[src/rtl/branch_resolve_if.sv]
// Branch-resolve bundle: issue/flag inputs toward the resolver and the
// redirect/status outputs coming back from it.
interface branch_resolve_if #(
    parameter int XLEN  = 32,
    parameter int DEPTH = 4
);
    localparam int CNT_W = $clog2(DEPTH) + 1;

    logic             new_jmp;
    logic [2:0]       jmp_type;
    logic [XLEN-1:0]  imm;
    logic [XLEN-1:0]  pc;
    logic [XLEN-1:0]  jalr_base;
    logic             flag_valid;
    logic [3:0]       alu_csr;
    logic [XLEN-1:0]  newPC;
    logic             ctrlFetch;
    logic             global_reset;
    logic [CNT_W-1:0] pending;
    logic             full;
    logic             err;

    modport master (
        output new_jmp, jmp_type, imm, pc, jalr_base, flag_valid, alu_csr,
        input  newPC, ctrlFetch, global_reset, pending, full, err
    );

    modport slave (
        input  new_jmp, jmp_type, imm, pc, jalr_base, flag_valid, alu_csr,
        output newPC, ctrlFetch, global_reset, pending, full, err
    );
endinterface

[src/rtl/branch_resolve.sv]
// Branch resolver: queues conditional branches in issue order, resolves the
// oldest one when compare flags arrive, and redirects fetch (with a flush)
// for taken branches and unconditional jumps one cycle after the trigger.
module branch_resolve #(
    parameter int XLEN    = 32,
    parameter int DEPTH   = 4,
    parameter int PC_SKEW = 8
) (
    input logic              clock,
    input logic              reset,
    branch_resolve_if.slave  bus
);
    localparam int PTR_W = $clog2(DEPTH);
    localparam int CNT_W = PTR_W + 1;
    localparam logic [CNT_W-1:0] DEPTH_C = CNT_W'(DEPTH);
    localparam logic [CNT_W-1:0] CNT_ONE = CNT_W'(1);
    localparam logic [PTR_W-1:0] PTR_ONE = PTR_W'(1);

    localparam logic [2:0] F_BEQ  = 3'b000;
    localparam logic [2:0] F_BNE  = 3'b001;
    localparam logic [2:0] F_JAL  = 3'b010;
    localparam logic [2:0] F_JALR = 3'b011;
    localparam logic [2:0] F_BLT  = 3'b100;
    localparam logic [2:0] F_BGE  = 3'b101;
    localparam logic [2:0] F_BLTU = 3'b110;
    localparam logic [2:0] F_BGEU = 3'b111;

    // Branch condition from {negative, overflow, carry(borrow), zero} of rs1-rs2.
    function automatic logic cond_eval(input logic [2:0] funct3, input logic [3:0] csr);
        logic n, v, c, z, r;
        n = csr[3];
        v = csr[2];
        c = csr[1];
        z = csr[0];
        case (funct3)
            F_BEQ:   r = z;
            F_BNE:   r = ~z;
            F_BLT:   r = n ^ v;
            F_BGE:   r = ~(n ^ v);
            F_BLTU:  r = c;
            F_BGEU:  r = ~c;
            default: r = 1'b0;
        endcase
        return r;
    endfunction

    // The supplied pc runs PC_SKEW ahead of the branch instruction itself.
    function automatic logic [XLEN-1:0] rel_target(input logic [XLEN-1:0] pc_v,
                                                   input logic [XLEN-1:0] imm_v);
        return pc_v + imm_v - XLEN'(PC_SKEW);
    endfunction

    logic [2:0]      type_mem [DEPTH];
    logic [XLEN-1:0] tgt_mem  [DEPTH];

    logic [PTR_W-1:0] head_q, head_d;
    logic [PTR_W-1:0] tail_q, tail_d;
    logic [CNT_W-1:0] cnt_q, cnt_d;
    logic             full_q, full_d;
    logic [XLEN-1:0]  newpc_q, newpc_d;
    logic             ctrl_fetch_q, gbl_reset_q, redirect_d;
    logic             err_q, err_d;

    logic             wr_en_s;
    logic [XLEN-1:0]  wr_tgt_s;
    logic             empty_s, is_full_s, pop_s, taken_s;
    logic             is_jal_s, is_jalr_s, is_cond_s, push_s;
    logic [2:0]       head_type_s;
    logic [XLEN-1:0]  head_tgt_s;

    assign head_type_s = type_mem[head_q];
    assign head_tgt_s  = tgt_mem[head_q];
    assign empty_s     = (cnt_q == '0);
    assign is_full_s   = (cnt_q == DEPTH_C);
    assign pop_s       = bus.flag_valid & ~empty_s;
    assign taken_s     = pop_s & cond_eval(head_type_s, bus.alu_csr);
    assign is_jal_s    = bus.new_jmp & (bus.jmp_type == F_JAL);
    assign is_jalr_s   = bus.new_jmp & (bus.jmp_type == F_JALR);
    assign is_cond_s   = bus.new_jmp & ~is_jal_s & ~is_jalr_s;
    assign wr_tgt_s    = rel_target(bus.pc, bus.imm);

    // Next-state: a taken head wins over everything and flushes the queue;
    // otherwise handle jump redirects, pop, and push independently.
    always_comb begin
        head_d     = head_q;
        tail_d     = tail_q;
        cnt_d      = cnt_q;
        newpc_d    = newpc_q;
        redirect_d = 1'b0;
        err_d      = err_q;
        wr_en_s    = 1'b0;
        push_s     = 1'b0;

        if (taken_s) begin
            redirect_d = 1'b1;
            newpc_d    = head_tgt_s;
            head_d     = '0;
            tail_d     = '0;
            cnt_d      = '0;
        end else begin
            if (is_jal_s) begin
                redirect_d = 1'b1;
                newpc_d    = wr_tgt_s;
            end else if (is_jalr_s) begin
                redirect_d = 1'b1;
                newpc_d    = (bus.jalr_base + bus.imm) & ~XLEN'(1);
            end else begin
                redirect_d = 1'b0;
            end

            // A pop in the same cycle frees the slot, so a full queue still accepts.
            if (is_cond_s && (!is_full_s || pop_s)) begin
                push_s  = 1'b1;
                wr_en_s = 1'b1;
                tail_d  = tail_q + PTR_ONE;
            end else if (is_cond_s) begin
                err_d = 1'b1;
            end else begin
                push_s = 1'b0;
            end

            if (pop_s) begin
                head_d = head_q + PTR_ONE;
            end else begin
                head_d = head_q;
            end

            case ({push_s, pop_s})
                2'b10:   cnt_d = cnt_q + CNT_ONE;
                2'b01:   cnt_d = cnt_q - CNT_ONE;
                default: cnt_d = cnt_q;
            endcase
        end

        if (bus.flag_valid && empty_s) begin
            err_d = 1'b1;
        end else begin
            err_d = err_d;
        end

        full_d = (cnt_d == DEPTH_C);
    end

    // State and registered outputs; reset clears everything and overrides inputs.
    always_ff @(posedge clock) begin
        if (reset) begin
            head_q       <= '0;
            tail_q       <= '0;
            cnt_q        <= '0;
            full_q       <= 1'b0;
            newpc_q      <= '0;
            ctrl_fetch_q <= 1'b0;
            gbl_reset_q  <= 1'b0;
            err_q        <= 1'b0;
        end else begin
            head_q       <= head_d;
            tail_q       <= tail_d;
            cnt_q        <= cnt_d;
            full_q       <= full_d;
            newpc_q      <= newpc_d;
            ctrl_fetch_q <= redirect_d;
            gbl_reset_q  <= redirect_d;
            err_q        <= err_d;
        end
    end

    // Queue storage; validity is tracked by the pointers, so no reset needed.
    always_ff @(posedge clock) begin
        if (wr_en_s) begin
            type_mem[tail_q] <= bus.jmp_type;
            tgt_mem[tail_q]  <= wr_tgt_s;
        end
    end

    assign bus.newPC        = newpc_q;
    assign bus.ctrlFetch    = ctrl_fetch_q;
    assign bus.global_reset = gbl_reset_q;
    assign bus.pending      = cnt_q;
    assign bus.full         = full_q;
    assign bus.err          = err_q;
endmodule

[src/flat_wrapper.sv]
// flat-port wrapper written by rule: the top's interface ports become plain ports
module branch_resolve_flat 
#(
    parameter int XLEN    = 32,
    parameter int DEPTH   = 4,
    parameter int PC_SKEW = 8
)
  (clock, reset, bus_new_jmp, bus_jmp_type, bus_imm, bus_pc, bus_jalr_base, bus_flag_valid, bus_alu_csr, bus_newPC, bus_ctrlFetch, bus_global_reset, bus_pending, bus_full, bus_err);
  branch_resolve_if #(.XLEN(XLEN), .DEPTH(DEPTH)) bus_i ();
  input logic clock;
  input logic reset;
  input wire logic [$bits(bus_i.new_jmp)-1:0] bus_new_jmp;
  input wire logic [$bits(bus_i.jmp_type)-1:0] bus_jmp_type;
  input wire logic [$bits(bus_i.imm)-1:0] bus_imm;
  input wire logic [$bits(bus_i.pc)-1:0] bus_pc;
  input wire logic [$bits(bus_i.jalr_base)-1:0] bus_jalr_base;
  input wire logic [$bits(bus_i.flag_valid)-1:0] bus_flag_valid;
  input wire logic [$bits(bus_i.alu_csr)-1:0] bus_alu_csr;
  output wire logic [$bits(bus_i.newPC)-1:0] bus_newPC;
  output wire logic [$bits(bus_i.ctrlFetch)-1:0] bus_ctrlFetch;
  output wire logic [$bits(bus_i.global_reset)-1:0] bus_global_reset;
  output wire logic [$bits(bus_i.pending)-1:0] bus_pending;
  output wire logic [$bits(bus_i.full)-1:0] bus_full;
  output wire logic [$bits(bus_i.err)-1:0] bus_err;
  assign bus_i.new_jmp = bus_new_jmp;
  assign bus_i.jmp_type = bus_jmp_type;
  assign bus_i.imm = bus_imm;
  assign bus_i.pc = bus_pc;
  assign bus_i.jalr_base = bus_jalr_base;
  assign bus_i.flag_valid = bus_flag_valid;
  assign bus_i.alu_csr = bus_alu_csr;
  assign bus_newPC = bus_i.newPC;
  assign bus_ctrlFetch = bus_i.ctrlFetch;
  assign bus_global_reset = bus_i.global_reset;
  assign bus_pending = bus_i.pending;
  assign bus_full = bus_i.full;
  assign bus_err = bus_i.err;
  branch_resolve #(.XLEN(XLEN), .DEPTH(DEPTH), .PC_SKEW(PC_SKEW)) u_core (.clock(clock), .reset(reset), .bus(bus_i));
endmodule
[config.mk]
export PLATFORM = asap7
export DESIGN_NAME = branch_resolve_flat
export DESIGN_NICKNAME = d
export VERILOG_FILES = /design/src/rtl/branch_resolve_if.sv /design/src/rtl/branch_resolve.sv /design/src/flat_wrapper.sv
export SDC_FILE = /design/constraint.sdc
export NUM_CORES = 1
export LEC_CHECK = 0
export BUFFER_PORTS_ARGS = -buffer_cell BUFx2_ASAP7_75t_R
export CELL_PAD_IN_SITES_DETAIL_PLACEMENT = 1
export CELL_PAD_IN_SITES_GLOBAL_PLACEMENT = 1
export CORE_UTILIZATION = 35
export CORNER = BC
export DETAILED_ROUTE_END_ITERATION = 7
export PLACE_DENSITY_LB_ADDON = 0.1
export SLEW_MARGIN = 20
export SYNTH_ARGS = -nofsm -noshare
export SYNTH_HDL_FRONTEND = slang
export SYNTH_SLANG_ARGS = --single-unit
[constraint.sdc]
# times in ps, capacitances in fF
create_clock -name clock -period 340 [get_ports clock]
set_clock_uncertainty 20 [all_clocks]
set_input_delay 51 -clock clock [delete_from_list [all_inputs] [get_ports clock]]
set_output_delay 51 -clock clock [all_outputs]
set_load 0.5 [all_outputs]
==> run_results.csv, run 1 <==
group,metric,value,unit
final_layout,fin_util,39.0,%
drt,routed_wl,6020,um
synth,ys_async_sr_fraction,0,%
synth,synth.area.top_cells,"DFFHQNx1 (24%), AO21x1 (11%), AND2x2 (6.4%)",
global_route,grt_pass1_wl,8950,um
synth,synth.top_cell.area_share,24.3,%
final_layout,antenna_cells,0,
setup_path,cp_data_arrival_time,363,ps
setup_path,crit_fanout,26,
drt,num_vias,17000,
timing,period_share,96.8,%
floorplan,coreArea,622,um2
final_layout,drive_gt1_share,44.0,%
global_route,grt_max_degree,74,
drt,initialDrtViolationCount,333,
synth,synth_xor_area_share,11.9,%
final_layout,layout_common_cells,"AO21x1 (272), DFFHQNx1 (183), AND2x2 (162), BUFx2 (148), INVx1 (127)",
placement,placed_cells,2152,
drt,drc,0,
timing,slew_viol_final,0,
floorplan,fp.dieW,27.1,um
timing,max_freq,3040,MHz
synth,syn_area,221,um2
cts,clk_pin_slew,11,ps
synth,yosysWarnings,1,
synth,synth_seq_area_share,24.3,%
synth,syn-mean-instance-area,0.119,um2
global_route,grt_use_total,9.70,%
floorplan,die_y,27.1,um
placement,place.gp.congestion,0.568,
min_path,whs_path_depth,2,
setup_path,slowest_delay,57,ps
global_route,grt_pass1_vias,15700,
synth,syn_inst,1859,
timing,setup_viol,0,
floorplan,rows,92,
cts,cts_sinks,184,
drt,vias_per_cell,7.76,
setup_path,crit_top_cell,"AO21x2",
synth,synth-simple-area-share,26.8,%
final_layout,postLayoutCellArea,243,um2
floorplan,start_util,35.5,%
timing,grt_setup_unrepaired,"false",
final_layout,fin_cells,2189,
timing,period_minus_slack,329,ps
synth,ys_ff_latch,184,
outcome,status,"completed",
placement,portBuffers,145,
synth,yosys.area.top_type,"DFFHQNx1",
setup_path,cp_slowest_cell,"DFFHQNx3",
synth,yosys.area_share.adder,2.32,%
synth,synth_compound_area_share,27.6,%
setup_path,critical_path_class,"reg -> reg",
final_layout,syn_to_final_growth,9.88,%
cts,clock_latency,60,ps
power,p_leak,170,nW
min_path,min_path_type,"in -> reg",
cts,htree_levels,4,
cts,clockBufferDepth,2,
flow_run,maxCapViolCount,0,
placement,dpl.hpwl,4810,um
floorplan,ios,146,
placement,post_dp_cell_area,235,um2
synth,dominantRegCellSynth,"DFFHQNx1",
timing,max_slew_margin,53.2,%
power,p_per_area,20400,nW/um2
power,ir_drop,6.08,mV
drt,antenna_left,0,
cts,clockRootBuffer,"BUFx8",
setup_path,crit_chain,"NAND2x1 -> OA211x2 -> AO21x2 -> XNOR2x1 -> OR5x1 -> AO21x2 -> AND4x1 -> BUFx6f -> AND2x2 -> AO21x1",
synth,synth_fp_nets,1968,
timing,tns,0,ps
setup_path,crit_required,374,ps
final_layout,final_nets,2101,
setup_path,critPathCaptureType,"flip-flop",
drt,firstDrtPassIters,4,
global_route,overflow,0,
synth,netlist-cell-type-count,49,
cts,tritoncts,"done",
timing,hold_violations,0,
setup_path,worst_r2r_path_depth,10,
cts,cts_buffers,17,
timing,worst-slew-pin-transition,150,ps
synth,synth_comb_area_leader,"compound AO/OA/AOI/OAI gates",
drt,wl_per_cell,2.75,um
floorplan,die_area,736,um2
final_layout,layout_commonest_cell,"AO21x1",
setup_path,critPathLaunchType,"flip-flop",
[synth_stat cells (all sizes together) (8+ instances only)]
cell / n
NOR2: 120
AO22: 9
NAND2: 109
AO21: 288
AND2: 163
OA21: 58
OA211: 103
BUF: 118
AND3: 75
OR3: 64
AOI211: 8
MAJ: 36
NAND3: 10
XOR2: 71
XNOR2: 93
AO221: 22
AOI21: 26
INV: 128
DFFHQN: 184
OR2: 55
AO32: 12
AND4: 39
OR4: 9
OAI21: 29
[cells by family (layout without fill, tap and decap cells)]
kind of cell,after synthesis,in the layout
buffers and inverters,246,392
DFF,184,184
AOI/OAI and AO/OA,575,575
and+or+nand+nor,652,652
adders and majority gates,38,38
xor gates and xnor gates,164,164
[through the flow]
stage	worst slack (ps)	total power, W	hold WS (ps)
6_report	10.9	0.00495	2.23
5_1_grt	3.69	0.00512	0.590
4_1_cts	8.17	0.00497	0.819
3_5_place_dp	0.282	0.00401	17.4
3_3_place_gp	3.08	0.00400	16.5
2_1_floorplan	21.5	0.00364	15.3
[routing by layer]
layer / wire length, um / share of wire [%] / vias up / GRT usage [%]
M7: 0 / 0 / - / 0
M6: 0 / 0 / 0 / 0
M5: 115 / 1.9 / 0 / 1.65
M4: 242 / 4.0 / 111 / 1.30
M3: 2970 / 49 / 558 / 20.1
M2: 2700 / 45 / 9643 / 23.7
M1: - / - / 6685 / -
[critical path: cells and delay by family, from the launching register on]
| kind | cells | cell delay, ps |
|---|---|---|
| DFF | 1 | 57 |
| AOI/OAI and AO/OA | 4 | 98 |
| buffers and inverters | 1 | 21 |
| xor gates and xnor gates | 1 | 16 |
| and+or+nand+nor | 4 | 93 |
[where the power goes]
part	switching, W	total (W)	internal [W]
clock network	0.000357	0.000960	0.000603
registers	0.000228	0.00174	0.00151
logic	0.00104	0.00225	0.00120
[flip-flops by register name, summed over array words and instances (netlist names), named ones only]
name                  flops
u_core.tgt_mem          128
u_core.bus.newPC         32
u_core.bus.err            1
u_core.head_q             2
u_core.bus.pending        3
u_core.bus.ctrlFetch      1
u_core.tail_q             2
u_core.type_mem          12
u_core.bus.full           1
[repair_timing]
action	CTS	global route
setup endpoints to repair	0	23
setup buffers	0	3
endpoints found under the hold margin	4	0
hold buffers	2	0
gates resized for setup	0	0
[layout make-up]
class / count / area [um2]
Timing Repair Buffer: 232 / 18.9
Sequential cell: 184 / 53.7
Inverter: 128 / 5.61
Multi-Input combinational cell: 1429 / 152
Clock inverter: 7 / 0.583
Tap cell: 184 / 5.37
Clock buffer: 25 / 7.07
Fill cell: 3928 / 380
[worst paths after layout]
| path | startpoint | endpoint | slack, ps |
|---|---|---|---|
| worst max-delay path | flip-flop | u_core.tgt_mem[0][27] | 11 |
| worst min-delay path | bus_jmp_type[0] | u_core.type_mem[0][0] | 2 |
| worst max register to register | flip-flop | u_core.tgt_mem[0][27] | 11 |
| worst min register to register | u_core.bus.err | u_core.bus.err | 17 |
Note: power is estimated with default switching activity, not from simulation.
==> run 2: changes to the inputs <==
--- a/config.mk
+++ b/config.mk
@@ -5,10 +5,10 @@
 export SDC_FILE = /design/constraint.sdc
 export NUM_CORES = 1
 export LEC_CHECK = 0
-export BUFFER_PORTS_ARGS = -buffer_cell BUFx2_ASAP7_75t_R
+export BUFFER_PORTS_ARGS = -buffer_cell BUFx4_ASAP7_75t_R
 export CELL_PAD_IN_SITES_DETAIL_PLACEMENT = 1
 export CELL_PAD_IN_SITES_GLOBAL_PLACEMENT = 1
-export CORE_UTILIZATION = 35
+export CORE_UTILIZATION = 44
 export CORNER = BC
 export DETAILED_ROUTE_END_ITERATION = 7
 export PLACE_DENSITY_LB_ADDON = 0.1
==> run_results.csv, run 2 (synthesis gave the netlist of run 1 again) <==
group,metric,value,unit
timing,grt_setup_unrepaired,"false",
power,p_leak,173,nW
floorplan,fp.dieW,24.4,um
placement,portBuffers,145,
setup_path,critPathLaunchType,"flip-flop",
cts,clk_pin_slew,10,ps
cts,cts_buffers,17,
drt,wl_per_cell,2.65,um
global_route,grt_max_degree,99,
setup_path,crit_required,370,ps
final_layout,drive_gt1_share,43.3,%
drt,antenna_left,0,
timing,hold_violations,0,
setup_path,critPathCaptureType,"flip-flop",
global_route,grt_pass1_wl,8660,um
drt,num_vias,17000,
min_path,hold_start,"reset",
timing,timing.final.ws_setup,6.53,ps
cts,postCtsHoldBufs,3,
cts,cts_resized,0,
timing,max_freq,3000,MHz
setup_path,worstReg2RegEnd,"u_core.bus.newPC[24]",
setup_path,cp_data_arrival_time,363,ps
setup_path,crit_top_cell,"OA211x2",
floorplan,die_y,24.4,um
timing,max_slew_margin,37.0,%
final_layout,regArea,53.7,um2
cts,clockRootBuffer,"BUFx8",
min_path,hold-path-endpoint,"u_core.bus.err",
drt,initialDrtViolationCount,401,
cts,cts_setup_buffers,0,
setup_path,slowest_delay,63,ps
placement,post_dp_cell_area,236,um2
floorplan,ios,146,
cts,clockBufferDepth,2,
timing,period_share,98.1,%
placement,place.gp.congestion,0.587,
timing,slew_viol_final,0,
cts,tritoncts,"done",
setup_path,crit_chain,"NAND2x1 -> OA211x2 -> OR3x1 -> OA211x2 -> OR3x1 -> AO21x2 -> BUFx6f -> NAND2x2 -> OA211x2 -> AO22x1",
setup_path,critical_path_class,"reg -> reg",
global_route,grt_use_total,11.5,%
floorplan,die_area,596,um2
setup_path,worst_r2r_path_depth,10,
final_layout,final_nets,2075,
placement,pre_cts_ws,-2.48,ps
outcome,status,"completed",
timing,setup_viol,0,
setup_path,cp_slowest_cell,"DFFHQNx3",
power,p_per_area,20400,nW/um2
final_layout,regMostFlops,"u_core.tgt_mem",
final_layout,multi_input_comb_area,152,um2
cts,htree_levels,4,
cts,clock_latency,59,ps
final_layout,postLayoutCellArea,244,um2
final_layout,layout_commonest_cell,"AO21x1",
drt,firstDrtPassIters,4,
floorplan,start_util,44.6,%
final_layout,antenna_cells,0,
drt,drc,0,
drt,routed_wl,5680,um
min_path,min_path_type,"in -> reg",
timing,period_minus_slack,333,ps
setup_path,ff2ff_setup_slack,7,ps
placement,dpl.hpwl,4510,um
cts,cts_sinks,184,
final_layout,syn_to_final_growth,10.5,%
final_layout,fin_util,49.3,%
flow_run,maxCapViolCount,0,
global_route,grt_pass1_vias,16000,
setup_path,crit_fanout,14,
power,ir_drop,6.38,mV
global_route,overflow,0,
final_layout,largest_reg_flops,128,
min_path,whs_path_depth,3,
floorplan,rows,82,
final_layout,layout_common_cells,"AO21x1 (272), DFFHQNx1 (183), AND2x2 (162), BUFx4 (145), INVx1 (127)",
drt,vias_per_cell,7.95,
final_layout,n_fill_cell,3431,
floorplan,coreArea,495,um2
timing,worst-slew-pin-transition,202,ps
-- run 2: cell count changes in the layout (fill, tap and decap cells not counted) --
| cell | change |
|---|---|
| INVx6 | -1 |
| BUFx6f | -1 |
| BUFx12 | +3 |
| BUFx24 | -1 |
| BUFx4 | +145 |
| INVx3 | -4 |
| BUFx2 | -140 |
| BUFx3 | -27 |
-- run 2: how the worst max path moves through the flow --
| stage | slack, ps | start | depth (start not counted) | to |
|---|---|---|---|---|
| detailed placement | -2 | bus_imm[1] | 12 | u_core.bus.newPC[29] |
| global placement | 0.7 | bus_imm[1] | 12 | u_core.bus.newPC[29] |
| finish | 7 | flip-flop | 10 | u_core.bus.newPC[24] |
| floorplan | 21 | bus_imm[2] | 12 | u_core.bus.newPC[29] |
| global route | 0.3 | flip-flop | 10 | u_core.bus.newPC[24] |
| CTS | 13 | flip-flop | 10 | u_core.bus.newPC[24] |
-- run 2: routing by layer --
metal  GRT usage (%)  part of all wire [%]  vias to the layer above  routed length (um)
M1                 -                     -                     6632                   -
M2              27.4                    42                     9512                2370
M5              2.68                   2.8                        0                 160
M6                 0                     0                        0                   0
M3              23.9                    49                      747                2790
M7                 0                     0                        -                   0
M4              1.73                   6.4                      139                 362
-- run 2: final cells by class --
cell class              instances  area share [%]
clock inverters                 2          0.0717
flip-flops and latches        184            22.0
clock buffers                  30            3.09
well taps                     164            1.96
repair buffers                206            8.51
inverters                     128            2.30
multi-input cells            1429            62.1
-- run 2: stage by stage --
step / std cells / hold slack (ps) / TNS [ps] / total power [W]
floorplan: 1859 / 15.3 / 0 / 0.00364
global placement: 2107 / 16.8 / 0 / 0.00401
detailed placement: 2107 / 17.1 / -5.25 / 0.00404
CTS: 2142 / 0.154 / 0 / 0.00499
global route: 2143 / 3.89 / 0 / 0.00514
finish: 2143 / 5.63 / 0 / 0.00498
-- run 2: where the power goes --
part | switching (W) | total (W) | internal (W)
registers | 0.000229 | 0.00174 | 0.00151
logic | 0.00103 | 0.00227 | 0.00124
clock network | 0.000339 | 0.000963 | 0.000624
total | 0.00160 | 0.00498 | 0.00338
-- run 2: critical path: cells and delay by family, from the launching register on --
| family | cells | cell delay [ps] |
|---|---|---|
| flops | 1 | 63 |
| compound gates | 5 | 129 |
| buf+inv | 1 | 23 |
| simple gates | 4 | 80 |
==> run 3: changes to the inputs <==
--- a/config.mk
+++ b/config.mk
@@ -8,6 +8,7 @@
 export BUFFER_PORTS_ARGS = -buffer_cell BUFx4_ASAP7_75t_R
 export CELL_PAD_IN_SITES_DETAIL_PLACEMENT = 1
 export CELL_PAD_IN_SITES_GLOBAL_PLACEMENT = 1
+export CORE_MARGIN = 1.2
 export CORE_UTILIZATION = 44
 export CORNER = BC
 export DETAILED_ROUTE_END_ITERATION = 7
==> run_results.csv, run 3 (synthesis gave the netlist of run 1 again) <==
group,metric,value,unit
outcome,status,"completed",
cts,clk_pin_slew,10,ps
timing,timing.final.ws_setup,6.58,ps
final_layout,layout_commonest_cell,"AO21x1",
floorplan,die_y,24.8,um
timing,grt_setup_unrepaired,"false",
cts,clockRootBuffer,"BUFx8",
drt,vias_per_cell,7.93,
floorplan,start_util,44.6,%
final_layout,drive_gt1_share,43.5,%
setup_path,worst_r2r_path_depth,10,
final_layout,syn_to_final_growth,10.7,%
drt,wl_per_cell,2.64,um
timing,period_share,98.1,%
timing,slew_viol_final,0,
timing,max_freq,3000,MHz
final_layout,layout_common_cells,"AO21x1 (272), DFFHQNx1 (183), AND2x2 (162), BUFx4 (145), INVx1 (127)",
timing,hold_violations,0,
floorplan,rows,82,
cts,cts_buffers,17,
global_route,grt_pass1_wl,8530,um
cts,cts_resized,0,
setup_path,crit_chain,"BUFx3 -> OA211x2 -> AO21x2 -> OA211x2 -> OR3x1 -> AO21x2 -> AND4x1 -> BUFx6f -> AND2x2 -> AO21x1",
power,clkPwrFrac,18.5,%
final_layout,antenna_cells,0,
final_layout,final_nets,2084,
placement,post_dp_cell_area,236,um2
drt,routed_wl,5670,um
global_route,overflow,0,
floorplan,ios,146,
drt,antenna_left,0,
power,ir_drop,7.43,mV
floorplan,die_area,616,um2
power,p_per_area,20200,nW/um2
floorplan,fp.dieW,24.8,um
final_layout,regMostFlops,"u_core.tgt_mem",
timing,setup_viol,0,
placement,dpl.hpwl,4530,um
drt,num_vias,17100,
global_route,grt_use_total,10.9,%
placement,pre_cts_ws,-2.59,ps
final_layout,largest_reg_flops,128,
floorplan,coreArea,495,um2
flow_run,maxCapViolCount,0,
setup_path,cp_slowest_cell,"DFFHQNx3",
timing,period_minus_slack,333,ps
timing,worst-slew-pin-transition,210,ps
global_route,grt_pass1_vias,15700,
setup_path,cp_data_arrival_time,368,ps
placement,portBuffers,145,
min_path,min_path_type,"in -> reg",
power,seqPwrFrac,35.2,%
setup_path,ff2ff_setup_slack,7,ps
cts,clockBufferDepth,2,
placement,place.gp.congestion,0.577,
power,p_sw,0.00159,W
power,p_leak,174,nW
setup_path,slowest_delay,53,ps
setup_path,critPathLaunchType,"flip-flop",
drt,firstDrtPassIters,5,
global_route,grt_max_degree,79,
power,p_comb_share,46.3,%
cts,htree_levels,4,
timing,max_slew_margin,34.4,%
setup_path,setup.worst_path.end,"u_core.tgt_mem[2][29]",
setup_path,crit_required,375,ps
setup_path,crit_fanout,35,
drt,initialDrtViolationCount,368,
setup_path,worstReg2RegEnd,"u_core.tgt_mem[2][29]",
cts,cts_sinks,184,
setup_path,critical_path_class,"reg -> reg",
setup_path,critPathCaptureType,"flip-flop",
cts,clock_latency,60,ps
final_layout,postLayoutCellArea,245,um2
power,intPower,0.00335,W
power,sw_frac_of_total,32.2,%
drt,drc,0,
cts,tritoncts,"done",
-- run 3: cell count changes in the layout (fill, tap and decap cells not counted) --
| cell | previous run | this run |
|---|---|---|
| BUFx6f | 12 | 13 |
| BUFx2 | 8 | 12 |
| BUFx24 | 1 | 0 |
| INVx5 | 1 | 0 |
| BUFx4f | 3 | 1 |
| BUFx3 | 45 | 53 |
-- run 3: repair_timing --
item                                    4_1_cts  5_1_grt
endpoints found under the setup margin        0        8
hold endpoints to repair                     10        0
hold buffers                                  4        0
setup buffers                                 0        6
-- run 3: per-layer routing --
metal | wire (um) | vias to the layer above | global-route usage [%]
M1 | - | 6650 | -
M2 | 2400 | 9558 | 25.8
M3 | 2800 | 742 | 22.8
M4 | 330 | 121 | 1.86
M5 | 140 | 0 | 2.22
M6 | 0 | 0 | 0
M7 | 0 | - | 0
-- run 3: stage by stage --
step	total power (W)	std cells	utilization, %	hold slack, ps	TNS [ps]
after floorplan	0.00364	1859	-	15.3	0
after global placement	0.00402	2110	47.8	16.9	0
after detailed placement	0.00404	2110	47.8	17.1	-5.83
after CTS	0.00495	2146	49.3	1.07	0
after global routing	0.00510	2152	49.4	0.915	0
final	0.00494	2152	49.4	4.21	0
-- run 3: worst max-delay path, delay by kind of cell, from the launching register on --
| family | cells | cell delay (ps) |
|---|---|---|
| buf+inv | 2 | 42 |
| compound gates | 5 | 120 |
| flops | 1 | 53 |
| simple gates | 3 | 73 |
-- run 3: how the worst min path moves through the flow --
stage / end / start / cells past startpoint
after detailed placement: u_core.bus.err / u_core.bus.err / 1
final: u_core.bus.err / reset / 3
after CTS: u_core.bus.err / reset / 3
after global routing: u_core.bus.err / reset / 3
after global placement: u_core.bus.err / u_core.bus.err / 1
after floorplan: u_core.bus.err / u_core.bus.err / 1
-- run 3: power by group through the flow --
stage	clock network (W)	logic [W]	registers, W
2_1_floorplan	0	0.00190	0.00174
3_3_place_gp	0	0.00225	0.00177
3_5_place_dp	0	0.00227	0.00177
4_1_cts	0.000922	0.00228	0.00175
5_1_grt	0.000946	0.00239	0.00176
6_report	0.000913	0.00229	0.00174
-- run 3: cell type report --
| type | count | area, um2 |
|---|---|---|
| inverter | 128 | 5.61 |
| clock buffer | 31 | 7.17 |
| multi-input combinational | 1429 | 152 |
| clock inverter | 1 | 0.0729 |
| tap | 164 | 4.78 |
| sequential | 184 | 53.7 |
| timing repair buffer | 215 | 21.6 |
| fill | 3411 | 250 |
